## config.mk

```make
export PLATFORM = asap7
export DESIGN_NAME = lcd_scene_sequencer_flat
export DESIGN_NICKNAME = d
export VERILOG_FILES = /design/src/rtl/lcd_scene_if.sv /design/src/rtl/lcd_scene_sequencer.sv /design/src/flat_wrapper.sv
export SDC_FILE = /design/constraint.sdc
export NUM_CORES = 1
export LEC_CHECK = 0
export BUFFER_PORTS_ARGS = -buffer_cell BUFx2_ASAP7_75t_R
export CORE_ASPECT_RATIO = 2
export CORE_MARGIN = 1
export CORE_UTILIZATION = 55
export CORNER = WC
export DETAILED_ROUTE_END_ITERATION = 12
export PLACE_DENSITY = 0.75
export RECOVER_POWER = 25
export SYNTH_ARGS = -nofsm -noshare
export SYNTH_HDL_FRONTEND = slang
export SYNTH_SLANG_ARGS = --single-unit
```

## constraint.sdc

```tcl
# times in ps, capacitances in fF
create_clock -name sys_clk -period 860 [get_ports sys_clk]
set_clock_uncertainty 20 [all_clocks]
set_input_delay 43 -clock sys_clk [delete_from_list [all_inputs] [get_ports sys_clk]]
set_output_delay 43 -clock sys_clk [all_outputs]
set_load 3 [all_outputs]
```

## src/rtl/lcd_scene_if.sv

```systemverilog
// Handshake bundle between the scene sequencer and the LCD top level.
// The master side is the sequencer; the slave side is the surrounding logic.
interface lcd_scene_if #(
    parameter int MODE_W = 4
);
    logic              init_done;
    logic              frame_done;
    logic              next_req;
    logic              pause;
    logic [MODE_W-1:0] mode;
    logic              sub_rst_n;
    logic              scene_active;
    logic              mode_wrap;
    logic              timeout_err;

    modport master (
        input  init_done, frame_done, next_req, pause,
        output mode, sub_rst_n, scene_active, mode_wrap, timeout_err
    );

    modport slave (
        output init_done, frame_done, next_req, pause,
        input  mode, sub_rst_n, scene_active, mode_wrap, timeout_err
    );
endinterface

```

## src/rtl/lcd_scene_sequencer.sv

```systemverilog
// Scene controller for the ST7735 demo: steps mode through N_MODES scenes with dwell,
// manual advance, pause and a fixed-width restart pulse. Define LCD_SCENE_TIMEOUT_EN for the draw watchdog.
module lcd_scene_sequencer #(
    parameter int N_MODES        = 10,
    parameter int MODE_W         = 4,
    parameter int DWELL_CYCLES   = 135_000_000,
    parameter int RST_PULSE      = 4,
    parameter int TIMEOUT_CYCLES = 2_700_000
) (
    input logic         sys_clk,
    input logic         sys_rst_n,
    lcd_scene_if.master bus
);
    localparam int DW = $clog2(DWELL_CYCLES + 1);
    localparam int RW = $clog2(RST_PULSE + 1);

    typedef enum logic [1:0] {IDLE, DRAW, HOLD, SWITCH} state_t;

    state_t            state_q;
    logic [MODE_W-1:0] mode_q;
    logic              sub_rst_n_q;
    logic              active_q;
    logic              wrap_q;
    logic              pend_q;
    logic [DW-1:0]     dwell_q;
    logic [RW-1:0]     rcnt_q;

    logic              mode_last_d;
    logic [MODE_W-1:0] mode_inc_d;

    assign mode_last_d = (mode_q == MODE_W'(N_MODES - 1));
    assign mode_inc_d  = mode_last_d ? '0 : mode_q + MODE_W'(1);

`ifdef LCD_SCENE_TIMEOUT_EN
    localparam int TW = $clog2(TIMEOUT_CYCLES + 1);
    logic [TW-1:0] wd_q;
    logic          terr_q;
    assign bus.timeout_err = terr_q;
`else
    assign bus.timeout_err = 1'b0;
`endif

    always_ff @(posedge sys_clk) begin
        if (!sys_rst_n) begin
            state_q     <= IDLE;
            mode_q      <= '0;
            sub_rst_n_q <= 1'b1;
            active_q    <= 1'b0;
            wrap_q      <= 1'b0;
            pend_q      <= 1'b0;
            dwell_q     <= '0;
            rcnt_q      <= '0;
`ifdef LCD_SCENE_TIMEOUT_EN
            wd_q        <= '0;
            terr_q      <= 1'b0;
`endif
        end else begin
            wrap_q <= 1'b0;
`ifdef LCD_SCENE_TIMEOUT_EN
            terr_q <= 1'b0;
`endif
            case (state_q)
                IDLE: begin
                    if (bus.init_done) begin
                        state_q  <= DRAW;
                        active_q <= 1'b1;
`ifdef LCD_SCENE_TIMEOUT_EN
                        wd_q     <= '0;
`endif
                    end
                end
                DRAW: begin
                    if (bus.next_req) pend_q <= 1'b1;
                    if (bus.frame_done) begin
                        active_q <= 1'b0;
                        if (pend_q || bus.next_req) begin
                            // manual advance already requested: skip the dwell entirely
                            state_q     <= SWITCH;
                            mode_q      <= mode_inc_d;
                            wrap_q      <= mode_last_d;
                            sub_rst_n_q <= 1'b0;
                            rcnt_q      <= '0;
                            pend_q      <= 1'b0;
                        end else begin
                            state_q <= HOLD;
                            dwell_q <= '0;
                        end
`ifdef LCD_SCENE_TIMEOUT_EN
                    end else if (wd_q == TW'(TIMEOUT_CYCLES - 1)) begin
                        // redraw the same scene after a restart
                        state_q     <= SWITCH;
                        terr_q      <= 1'b1;
                        active_q    <= 1'b0;
                        sub_rst_n_q <= 1'b0;
                        rcnt_q      <= '0;
                        pend_q      <= 1'b0;
                    end else begin
                        wd_q <= wd_q + TW'(1);
`endif
                    end
                end
                HOLD: begin
                    if (bus.next_req ||
                        (!bus.pause && dwell_q == DW'(DWELL_CYCLES - 1))) begin
                        state_q     <= SWITCH;
                        mode_q      <= mode_inc_d;
                        wrap_q      <= mode_last_d;
                        sub_rst_n_q <= 1'b0;
                        rcnt_q      <= '0;
                        pend_q      <= 1'b0;
                    end else if (!bus.pause) begin
                        dwell_q <= dwell_q + DW'(1);
                    end
                end
                SWITCH: begin
                    pend_q <= 1'b0;
                    if (rcnt_q == RW'(RST_PULSE - 1)) begin
                        state_q     <= DRAW;
                        sub_rst_n_q <= 1'b1;
                        active_q    <= 1'b1;
`ifdef LCD_SCENE_TIMEOUT_EN
                        wd_q        <= '0;
`endif
                    end else begin
                        rcnt_q <= rcnt_q + RW'(1);
                    end
                end
                default: state_q <= IDLE;
            endcase
        end
    end

    assign bus.mode         = mode_q;
    assign bus.sub_rst_n    = sub_rst_n_q;
    assign bus.scene_active = active_q;
    assign bus.mode_wrap    = wrap_q;
endmodule

```

## src/flat_wrapper.sv

```systemverilog
// flat-port wrapper written by rule: the top's interface ports become plain ports
module lcd_scene_sequencer_flat 
#(
    parameter int N_MODES        = 10,
    parameter int MODE_W         = 4,
    parameter int DWELL_CYCLES   = 135_000_000,
    parameter int RST_PULSE      = 4,
    parameter int TIMEOUT_CYCLES = 2_700_000
)
  (sys_clk, sys_rst_n, bus_init_done, bus_frame_done, bus_next_req, bus_pause, bus_mode, bus_sub_rst_n, bus_scene_active, bus_mode_wrap, bus_timeout_err);
  lcd_scene_if #(.MODE_W(MODE_W)) bus_i ();
  input logic sys_clk;
  input logic sys_rst_n;
  input wire logic [$bits(bus_i.init_done)-1:0] bus_init_done;
  input wire logic [$bits(bus_i.frame_done)-1:0] bus_frame_done;
  input wire logic [$bits(bus_i.next_req)-1:0] bus_next_req;
  input wire logic [$bits(bus_i.pause)-1:0] bus_pause;
  output wire logic [$bits(bus_i.mode)-1:0] bus_mode;
  output wire logic [$bits(bus_i.sub_rst_n)-1:0] bus_sub_rst_n;
  output wire logic [$bits(bus_i.scene_active)-1:0] bus_scene_active;
  output wire logic [$bits(bus_i.mode_wrap)-1:0] bus_mode_wrap;
  output wire logic [$bits(bus_i.timeout_err)-1:0] bus_timeout_err;
  assign bus_i.init_done = bus_init_done;
  assign bus_i.frame_done = bus_frame_done;
  assign bus_i.next_req = bus_next_req;
  assign bus_i.pause = bus_pause;
  assign bus_mode = bus_i.mode;
  assign bus_sub_rst_n = bus_i.sub_rst_n;
  assign bus_scene_active = bus_i.scene_active;
  assign bus_mode_wrap = bus_i.mode_wrap;
  assign bus_timeout_err = bus_i.timeout_err;
  lcd_scene_sequencer #(.N_MODES(N_MODES), .MODE_W(MODE_W), .DWELL_CYCLES(DWELL_CYCLES), .RST_PULSE(RST_PULSE), .TIMEOUT_CYCLES(TIMEOUT_CYCLES)) u_core (.sys_clk(sys_clk), .sys_rst_n(sys_rst_n), .bus(bus_i));
endmodule
```

======== Yosys cells after proc, flatten, opt, wreduce, memory -nomap -nowiden ========
Cells that the tools add are included.
storage, ports and cells
  register bits ........................... 41
  bits of input ports ..................... 6
  output and inout bits ................... 8
  logic and storage cells ................. 78
cells by class
  add/subtract/negate cells ............... 3
  equal/unequal tests ..................... 15
  mux-type cells .......................... 37
  reduce and logical (&&, ||, !) cells .... 15
operators with widths
  kind                     number
  $mux W28                 4
  $pmux W28 S2             1
  $add A28 B1 Y28 const B  1
  $eq A28 B28 Y1 const B   1
  $mux W4                  4
  $reduce_and A5 Y1        3
  $mux W1                  13
  $mux W3                  4
  $ne A2 B2 Y1 const B     6
  $reduce_and A4 Y1        3
  $pmux W1 S3              3
  $pmux W3 S3              1
  $mux W2                  4
  $pmux W2 S4              1
  $pmux W4 S2              1
  $ne A2 B1 Y1 const B     3
  $reduce_bool A3 Y1       2
  $add A4 B1 Y4 const B    1
  $eq A2 B2 Y1 const B     2
  $eq A4 B4 Y1 const B     1
  $add A3 B1 Y3 const B    1
  $eq A3 B2 Y1 const B     1
  $eq A2 B1 Y1 const B     1
  $logic_not A2 Y1         1
  6 further kinds          7

======== Depth between registers and ports, before layout ========
Gate-level depths: netlist (run 1).
  word-level depth ........................ 5
  depth in mapped cells ................... 10
  mapped depth without buffers ............ 6

======== Least setup slack after synthesis (run 1) ========
Ideal clock, no wire load.
  path type ............................... register to register
  start point ............................. register u_core.dwell_q[0]
  end point ............................... register u_core.dwell_q[5]
  library setup time ...................... 7.9 ps
  arrival ................................. 539.9 ps
  data required time ...................... 832.1 ps
  setup slack ............................. 292.2 ps
  cell stages (with the launch flop) ...... 10
  buffers on the path ..................... 3
  period minus slack after synthesis ...... 567.8 ps
  cells stage by stage .................... DFFHQNx1 -> OR4x1 -> BUFx6f -> OR5x1 -> OR5x1 -> BUFx6f -> AO21x2 -> AO31x2 -> OA211x2 -> BUFx6f
between the ends
  longest elaborated chain between the ends .. 5
  elaborated cells between the ends (all ways) .. 9
  classes of those cells .................. 1 x add/sub; 2 x eq/ne; 3 x mux; 3 x reduce/logical
ends and longest elaborated chain
  item                                                                     line                        source
  start, declared                                                          lcd_scene_sequencer.sv:25   logic [DW-1:0] dwell_q;
  start signal, assigned                                                   lcd_scene_sequencer.sv:112  dwell_q <= dwell_q + DW'(1);
  parallel branches: the longest is 5 deep, another holds $add A28 B1 Y28  n/a
Several ways; the timed one is not identified. The select of a mux whose other input is x is not followed.
A chain may end at the register's enable or synchronous reset.

======== Worst setup path after layout (run 1) ========
  start point ............................. register u_core.dwell_q[0]
  end point ............................... register u_core.dwell_q[11]
Same word-level chain as after synthesis.

==> flow_summary.toml, run 1 <==
[synthesis]
syn-cell-area_um2 = 33.02
syn-instance-count = 269
yosysWarnings = 1
yosysTopAreaCellShare = 0.3620
yosysUniqueCellTypes = 33
postSynthNetCount = 275
synth_seq_cells = 41
synth.yosys.seq_area_share = 0.3620
netlist_top_cells_area = "DFFHQNx1 (36%), OR3x1 (7.9%), OAI21x1 (4.6%)"
syn_avg_cell_area_um2 = 0.1228
synth_top_cell_by_area = "DFFHQNx1"

[placed_design]
gp_congestion = 0.4960
io_buffers = 12
place_inst = 346
dp_hpwl_um = 384.8
dpl_worst_slack_ps = 164.2

[routing]
route.m4.wl_um = 29
drt-m2-wl_um = 208
wl_m3_um = 273
routedWlPerCell_um = 1.471
drt_pass1_iterations = 2
drt_iter0_markers = 63
ant_nets = 0
routed_via_density = 6.384
wirelength_um = 525
via_count = 2279
drc = 0

[grt]
grt_pass1_wl_um = 893
grt_max_degree = 24
grtUsageTotal = 0.06917
grt_pass1_vias = 2126
grt.overflow.total = 0

[sta]
slew-limit-headroom = 0.3690
fin_ws_ps = 163.7
tightest_slew_ps = 201.9
clock.fmax_mhz = 1436
fin_setup_tns_ps = 0
final.period_utilization = 0.8096
hold_viol = 0
period_minus_slack_ps = 696.3
slew_viol_final = 0
rsz0062_at_grt = "no"
setup_violations = 0

[cts]
cts_made_buffers = 5
tritoncts = "done"
root_buffer = "BUFx4"
htreeDepth = 2
clk_latency_ps = 81
clock-sinks = 41
cts.clk_slew.worst_paths_ps = 33
clock_path_buffers = 2

[layout]
nFillCells = 316
antennaDiodeCount = 0
final_net_count = 283
seqCellArea_um2 = 11.96
multi_input_area_um2 = 18.11
fin_cells = 357
syn2layout_area_growth_pct = 8.476
final_layout_size_suffix_gt1_frac = 0.2455

[floorplan]
die_h_um = 12.96
dieArea_um2 = 96.91
core-area_um2 = 58.32
io_pins = 14
start_util = 0.5663
rows = 40
die_x_um = 7.479

[power]
vdd_ir_drop_max_v = 0.001621
power.leakage_uw = 0.4208
power_density_mw_per_mm2 = 2271
finalPower_uw = 81.35

[setup_path]
cp-start-kind = "flip-flop"
path_class = "flip-flop to flip-flop"
path_cells = "OR4x1 > OR5x1 > OR5x1 > AOI21x1 > BUFx2 > OR3x1 > AND3x1"
slowest_stage = "DFFHQNx1"
crit_start = "u_core.dwell_q[0]"
critPathMaxStageDelay_ps = 112
worstSetupEndpointType = "flip-flop"
required_ps = 901
path_max_fanout = 16
r2r_cells = 7
r2r-start = "u_core.dwell_q[0]"
critical_path_arrival_ps = 737
crit_top_cell = "OR5x1"

[min_path]
holdPathStages = 3
min_path_type = "input pin to flip-flop"
hp-start = "bus_next_req"

[status]
outcome = "completed"

[run]
drv_cap = 0
-- registers in the layout (all words and copies together) (netlist names) --
name	cells
u_core.dwell_q	28
u_core.bus.mode	4
u_core.rcnt_q	3
u_core.state_q	2
u_core.bus.mode_wrap	1
u_core.bus.scene_active	1
u_core.bus.sub_rst_n	1
u_core.pend_q	1
-- cell usage after synthesis --
master    instances
AND4x1            7
INVx1            33
OA211x2           5
NOR3x1            1
AO31x2            2
OR3x1            30
BUFx6f            3
AO21x1           11
NOR2x1           11
OA31x2            1
AND3x2            1
OA33x2            1
AND2x2           10
AND3x1           17
OR2x2             6
XOR2x2            2
AOI211x1          1
AND5x1            2
AOI21x1           9
AO21x2            2
BUFx3             3
OA21x2           10
OR5x1             6
BUFx4f            1
TIELOx1           1
OR4x1            12
BUFx2             9
DFFHQNx1         41
OAI21x1          13
AO221x1           1
XNOR2x2           2
NAND2x1          13
AND4x2            2
-- metal layers --
metal / track usage / part of all wire / vias to the layer above
M7: 0 / 0 / -
M6: 0 / 0 / 0
M5: 0.02630 / 0.027 / 0
M4: 0.02125 / 0.055 / 20
M3: 0.1411 / 0.52 / 75
M2: 0.1481 / 0.40 / 1229
M1: - / - / 955
-- worst max-delay path: cells and delay by family, from the launching register on --
family,cells,cell delay [ps]
simple gates,5,353
flops,1,112
compound gates,1,111
buf+inv,1,77
-- per-stage QoR --
step | cell area [µm²] | hold slack, ps | utilization
floorplan | 33.02 | 39.44 | -
global placement | 34.83 | 62.73 | 0.5973
detailed placement | 34.83 | 65.13 | 0.5973
CTS | 35.82 | 3.246 | 0.6143
global route | 35.82 | 2.327 | 0.6143
finish | 35.82 | 5.345 | 0.6143
-- cell type report --
cell class	instances	share of cell area
Tie cell	1	0.001221
Clock buffer	7	0.01954
Tap cell	80	0.06512
Inverter	33	0.04029
Timing Repair Buffer	17	0.03459
Sequential cell	41	0.3337
Multi-Input combinational cell	178	0.5055
-- path summary, 6_finish.rpt --
path	to	slack (ps)
worst max-delay path	u_core.dwell_q[11]	164
worst min-delay path	u_core.pend_q	5
worst max register to register	u_core.dwell_q[11]	164
worst min register to register	u_core.dwell_q[2]	65
-- repair_timing --
action                    4_1_cts  5_1_grt
hold buffers                    4        0
setup buffers                   0        0
resized for setup               0        0
hold endpoints to repair        3        0
-- cells in the final DEF (no fill, tap or decap) --
cell type  synthesis  layout
AND2x2            10      10
AND3x1            17      17
AND3x2             1       1
AND4x1             7       7
AND4x2             2       2
AND5x1             2       2
AO21x1            11      11
AO21x2             2       2
AO221x1            1       1
AO31x2             2       2
AOI211x1           1       1
AOI21x1            9       9
BUFx2              9      18
BUFx4              0       5
BUFx4f             1       1
DFFHQNx1          41      41
INVx1             33      33
NAND2x1           13      13
NOR2x1            11      11
NOR3x1             1       1
OA211x2            5       5
OA21x2            10      10
OA31x2             1       1
OA33x2             1       1
OAI21x1           13      13
OR2x2              6       6
OR3x1             30      30
OR4x1             12      12
OR5x1              6       6
TIELOx1            1       1
XNOR2x2            2       2
XOR2x2             2       2
-- cells by family after synthesis --
| group | count (synthesis) | synth area share |
|---|---|---|
| simple gates | 118 | 0.3325 |
| buf+inv | 49 | 0.08830 |
| flops | 41 | 0.3620 |
| xor+xnor | 4 | 0.01943 |
| compound gates | 56 | 0.1965 |
| other cells | 1 | 0.001325 |
-- where the power goes --
part / switching, µW / internal (µW) / leakage [µW]
clock network: 13.1 / 10.8 / 0.0111
logic: 5.87 / 4.33 / 0.305
registers: 1.36 / 45.5 / 0.105
total: 20.4 / 60.6 / 0.421
Note: power is estimated with default switching activity, not from simulation.
==> run 2, diff against run 1 <==
- clock period: 860 -> 680 ps (I/O delays scaled with it)
==> run 2 against run 1 <==
  * Largest power group unchanged
  * First-iteration DRC count increased by 9.5%
  * Non-clock buffer count increased by 4
  * Sequential power is 25% higher
  * Power rose by 27%
  * Setup slack got worse by 70 ps
  * Sequential share of layout area fell by 0.27 points
==> flow_summary.toml, run 2 (same netlist as run 1, synthesis figures left out) <==
[status]
outcome = "completed"

[cts]
clk_latency_ps = 81
tritoncts = "done"
cts.clk_slew.worst_paths_ps = 34
post_cts_resized = 0
htreeDepth = 2
clock_path_buffers = 2
cts_made_buffers = 5
clock-sinks = 41
root_buffer = "BUFx4"

[sta]
fin_ws_ps = 93.73
period_minus_slack_ps = 586.3
fin_setup_tns_ps = 0
clock.fmax_mhz = 1706
slew_viol_final = 0
tightest_slew_ps = 172.7
slew-limit-headroom = 0.4604
final.period_utilization = 0.8622
setup_violations = 0
hold_viol = 0
rsz0062_at_grt = "no"

[floorplan]
start_util = 0.5663
die_h_um = 12.96
rows = 40
core-area_um2 = 58.32
io_pins = 14
die_x_um = 7.479
dieArea_um2 = 96.91

[power]
power_density_mw_per_mm2 = 2866
power.leakage_uw = 0.4269
p_sw_frac = 0.2543
switchingPower_uw = 26.32
p_seq_frac = 0.567
internal_power_uw = 76.77
pwr-share-clk = 0.296
pwr-share-comb = 0.136
vdd_ir_drop_max_v = 0.002218

[routing]
wirelength_um = 550
drt_pass1_iterations = 3
routed_via_density = 6.427
drt_iter0_markers = 69
via_count = 2320
ant_nets = 0
drc = 0
routedWlPerCell_um = 1.524

[grt]
grt_pass1_wl_um = 950
grt.overflow.total = 0
grt_pass1_vias = 2192
grtUsageTotal = 0.07395
grt_max_degree = 24

[placed_design]
dpl_worst_slack_ps = 96.81
gp_congestion = 0.4981
place_area_um2 = 35.06
dp_hpwl_um = 390
io_buffers = 12
place_inst = 349

[setup_path]
crit_start = "u_core.dwell_q[0]"
critical_path_arrival_ps = 629
cp-endpoint = "u_core.dwell_q[27]"
cp-start-kind = "flip-flop"
required_ps = 723
r2r-start = "u_core.dwell_q[0]"
path_cells = "OR4x1 > OR5x1 > OR5x1 > AOI21x1 > BUFx3 > OA31x2 > OA21x2"
slowest_stage = "DFFHQNx1"
crit_top_cell = "OR5x1"
critPathMaxStageDelay_ps = 113
path_depth = 7
worstSetupEndpointType = "flip-flop"
reg2reg_slack_ps = 94
critical-path-top-delay-family = "simple AND/OR/NAND/NOR gates"
r2r_cells = 7
reg2reg_to = "u_core.dwell_q[27]"
path_max_fanout = 20
path_class = "flip-flop to flip-flop"
cp.buffers_inverters = 1

[layout]
syn2layout_area_growth_pct = 9.359
fin_cells = 361
final_net_count = 287
final_layout_size_suffix_gt1_frac = 0.2527
largest_reg_flops = 28
antennaDiodeCount = 0
finalInstanceArea_um2 = 36.11
nFillCells = 332
layout_common_cells = "DFFHQNx1 (41), INVx1 (33), OR3x1 (30)"
final_common_cell = "DFFHQNx1"
final_util = 0.6193
top_register = "u_core.dwell_q"

[min_path]
holdPathStages = 5
min_path_type = "input pin to flip-flop"
hp-start = "bus_init_done"

[run]
drv_cap = 0
[run 2: cell count changes in the layout (fill, tap and decap cells not counted)]
cell,change
BUFx2,+3
AO21x1,+1
AO21x2,-1
BUFx3,+1
[run 2: how the worst min path moves through the flow]
stage	slack (ps)	to
floorplan	30	u_core.bus.scene_active
global placement	65	u_core.dwell_q[7]
detailed placement	65	u_core.dwell_q[7]
CTS	12	u_core.state_q[0]
global route	14	u_core.state_q[0]
finish	14	u_core.state_q[0]
[run 2: per-layer routing]
layer | routed length [µm] | track usage | up-vias
M7 | 0 | 0 | -
M2 | 211 | 0.1601 | 1225
M3 | 284 | 0.1524 | 115
M4 | 38 | 0.01958 | 17
M5 | 15 | 0.02715 | 0
M1 | - | - | 963
M6 | 0 | 0 | 0
[run 2: area by class of cell]
class                      count  area [µm²]  area share
timing repair buffer          21       1.545     0.04279
multi-input combinational    178       18.09      0.5010
tie                            1     0.04374    0.001211
clock buffer                   7      0.6998     0.01938
sequential                    41       11.96      0.3310
tap                           80       2.333     0.06459
inverter                      33       1.443     0.03997
[run 2: metrics by stage]
step	power, µW	hold slack (ps)
4_1_cts	104.3	12.43
6_report	103.5	14.29
2_1_floorplan	72.71	30.44
3_3_place_gp	74.47	65.01
5_1_grt	106.8	14.22
3_5_place_dp	74.64	64.83
[run 2: power groups by stage]
| stage | registers [µW] | clock network (µW) | logic, µW |
|---|---|---|---|
| final | 58.7 | 30.7 | 14.1 |
| after global routing | 58.8 | 33.2 | 14.9 |
| after CTS | 58.7 | 31.3 | 14.2 |
| after detailed placement | 61.0 | 0 | 13.7 |
| after global placement | 61.0 | 0 | 13.5 |
| after floorplan | 60.7 | 0 | 12.0 |
[run 2: repair_timing]
| action | CTS | global route |
|---|---|---|
| hold endpoints to repair | 8 | 0 |
| setup buffers | 0 | 0 |
| hold buffers | 5 | 0 |
[run 2: worst min-delay path, stage by stage]
cell,delay [ps]
BUFx2,23
BUFx2,26
INVx1,13
AO21x1,29
AOI21x1,13
==> run 3, diff against run 2 <==
- BUFFER_PORTS_ARGS: -buffer_cell BUFx2_ASAP7_75t_R -> -buffer_cell BUFx4_ASAP7_75t_R
- CORE_MARGIN: 1 -> unset
- clock period: 680 -> 605 ps (I/O delays scaled with it)
==> run 3 against run 2 <==
  * Core utilization rose by 1.6 points
  * Setup slack worse by 53 ps
  * Hold slack gained 1.6 ps
  * Flip-flop and latch count stayed put
  * Sequential share of layout area fell by 0.83 points
  * Combinational power grew 21%
  * Clock-buffer cell count unchanged
  * Critical path type unchanged
  * Largest cell class unchanged
  * Largest power group unchanged
==> flow_summary.toml, run 3 (same netlist as run 1, synthesis figures left out) <==
[layout]
final_layout_size_suffix_gt1_frac = 0.2743
final_common_cell = "DFFHQNx1"
antennaDiodeCount = 0
layout_common_cells = "DFFHQNx1 (41), INVx1 (33), OR3x1 (30)"
largest_reg_flops = 28
top_register = "u_core.dwell_q"
nFillCells = 336
syn2layout_area_growth_pct = 12.18
fin_cells = 368
final_net_count = 294

[sta]
rsz0062_at_grt = "no"
slew-limit-headroom = 0.5262
tightest_slew_ps = 151.6
fin_setup_tns_ps = 0
setup_violations = 0
hold_slack_ps = 15.90
clock.fmax_mhz = 1773
period_minus_slack_ps = 563.9
hold_viol = 0
slew_viol_final = 0
fin_ws_ps = 41.11
final.period_utilization = 0.9320

[placed_design]
place_inst = 355
gp_congestion = 0.5077
dpl_worst_slack_ps = 41.58
io_buffers = 12
dp_hpwl_um = 423.4

[cts]
cts_made_buffers = 5
tritoncts = "done"
htreeDepth = 2
clock_path_buffers = 2
post_cts_resized = 0
clk_latency_ps = 81
cts.clk_slew.worst_paths_ps = 33
root_buffer = "BUFx4"
clock-sinks = 41
post-cts-setup-buffer-count = 0

[grt]
use_m3 = 0.1622
grtUsageTotal = 0.07476
m2_usage = 0.1591
busiest_layer = "M3"
grt.overflow.total = 0
grt_pass1_wl_um = 963
grt_max_degree = 24
grt_util_m4 = 0.01792
grt_pass1_vias = 2278

[setup_path]
crit_top_cell = "OR5x1"
r2r_cells = 7
critical_path_arrival_ps = 626
worstSetupEndpointType = "flip-flop"
cp-start-kind = "flip-flop"
reg2reg_to = "u_core.bus.mode[2]"
path_class = "flip-flop to flip-flop"
required_ps = 667
slowest_stage = "DFFHQNx1"
reg2reg_slack_ps = 41
critPathMaxStageDelay_ps = 101
path_cells = "OR4x1 > OR5x1 > OR5x1 > BUFx2 > AO21x2 > OR5x1 > AND3x2"
path_max_fanout = 7
r2r-start = "u_core.dwell_q[1]"

[routing]
routedWlPerCell_um = 1.568
drt_pass1_iterations = 2
via_count = 2373
drt_iter0_markers = 55
routed_via_density = 6.448
drc = 0
wirelength_um = 577
ant_nets = 0

[min_path]
hp-start = "sys_rst_n"
min_path_type = "input pin to flip-flop"
holdPathStages = 3
holdPathEnd = "u_core.rcnt_q[2]"

[floorplan]
io_pins = 14
core-area_um2 = 58.32
rows = 40
die_h_um = 12.96
start_util = 0.5663
dieArea_um2 = 96.91
die_x_um = 7.479

[power]
power_density_mw_per_mm2 = 3168
vdd_ir_drop_max_v = 0.002753
power.leakage_uw = 0.4535
finalPower_uw = 117.4

[status]
outcome = "completed"

[run]
drv_cap = 0
==> run 3: final cells by class <==
class,count,area (µm²),area share
multi-input cells,178,18.11,0.4888
flip-flops and latches,41,11.96,0.3227
repair buffers,28,2.464,0.06651
well taps,80,2.333,0.06297
inverters,33,1.443,0.03896
clock buffers,7,0.6998,0.01889
tie cells,1,0.04374,0.001181
==> run 3: through the flow <==
stage,utilization,cell area [µm²]
after detailed placement,0.6158,35.91
after floorplan,-,33.02
final,0.6353,37.05
after CTS,0.6353,37.05
after global routing,0.6353,37.05
after global placement,0.6158,35.91
==> run 3: timing repair <==
| action | in CTS | in global routing |
|---|---|---|
| hold buffers | 6 | 0 |
| endpoints found under the hold margin | 9 | 0 |
| endpoints found under the setup margin | 0 | 0 |
==> run 3: report_power, final <==
| group | internal (µW) | switching (µW) | total, µW |
|---|---|---|---|
| registers | 64.6 | 1.26 | 66.0 |
| clock network | 15.3 | 19.0 | 34.3 |
| logic | 7.41 | 9.37 | 17.1 |
| total | 87.3 | 29.6 | 117 |
==> run 3: critical path: cells and delay by family (launching register included) <==
kind	cells	cell delay [ps]
DFF	1	101
AOI/OAI and AO/OA	1	52
and+or+nand+nor	5	344
buffers and inverters	1	48
==> run 3: per-layer routing <==
metal | share of wire | wire [µm]
M2 | 0.39 | 225
M3 | 0.53 | 303
M4 | 0.059 | 34
M5 | 0.023 | 13
M6 | 0 | 0
M7 | 0 | 0
==> run 3: worst max-delay path by stage <==
stage,from,endpoint,cells past startpoint
global placement,u_core.dwell_q[1],u_core.bus.mode[3],7
floorplan,u_core.dwell_q[0],u_core.dwell_q[5],9
CTS,u_core.dwell_q[1],u_core.bus.mode[2],7
finish,u_core.dwell_q[1],u_core.bus.mode[2],7
global route,u_core.dwell_q[1],u_core.bus.mode[2],7
detailed placement,u_core.dwell_q[1],u_core.bus.mode[3],7
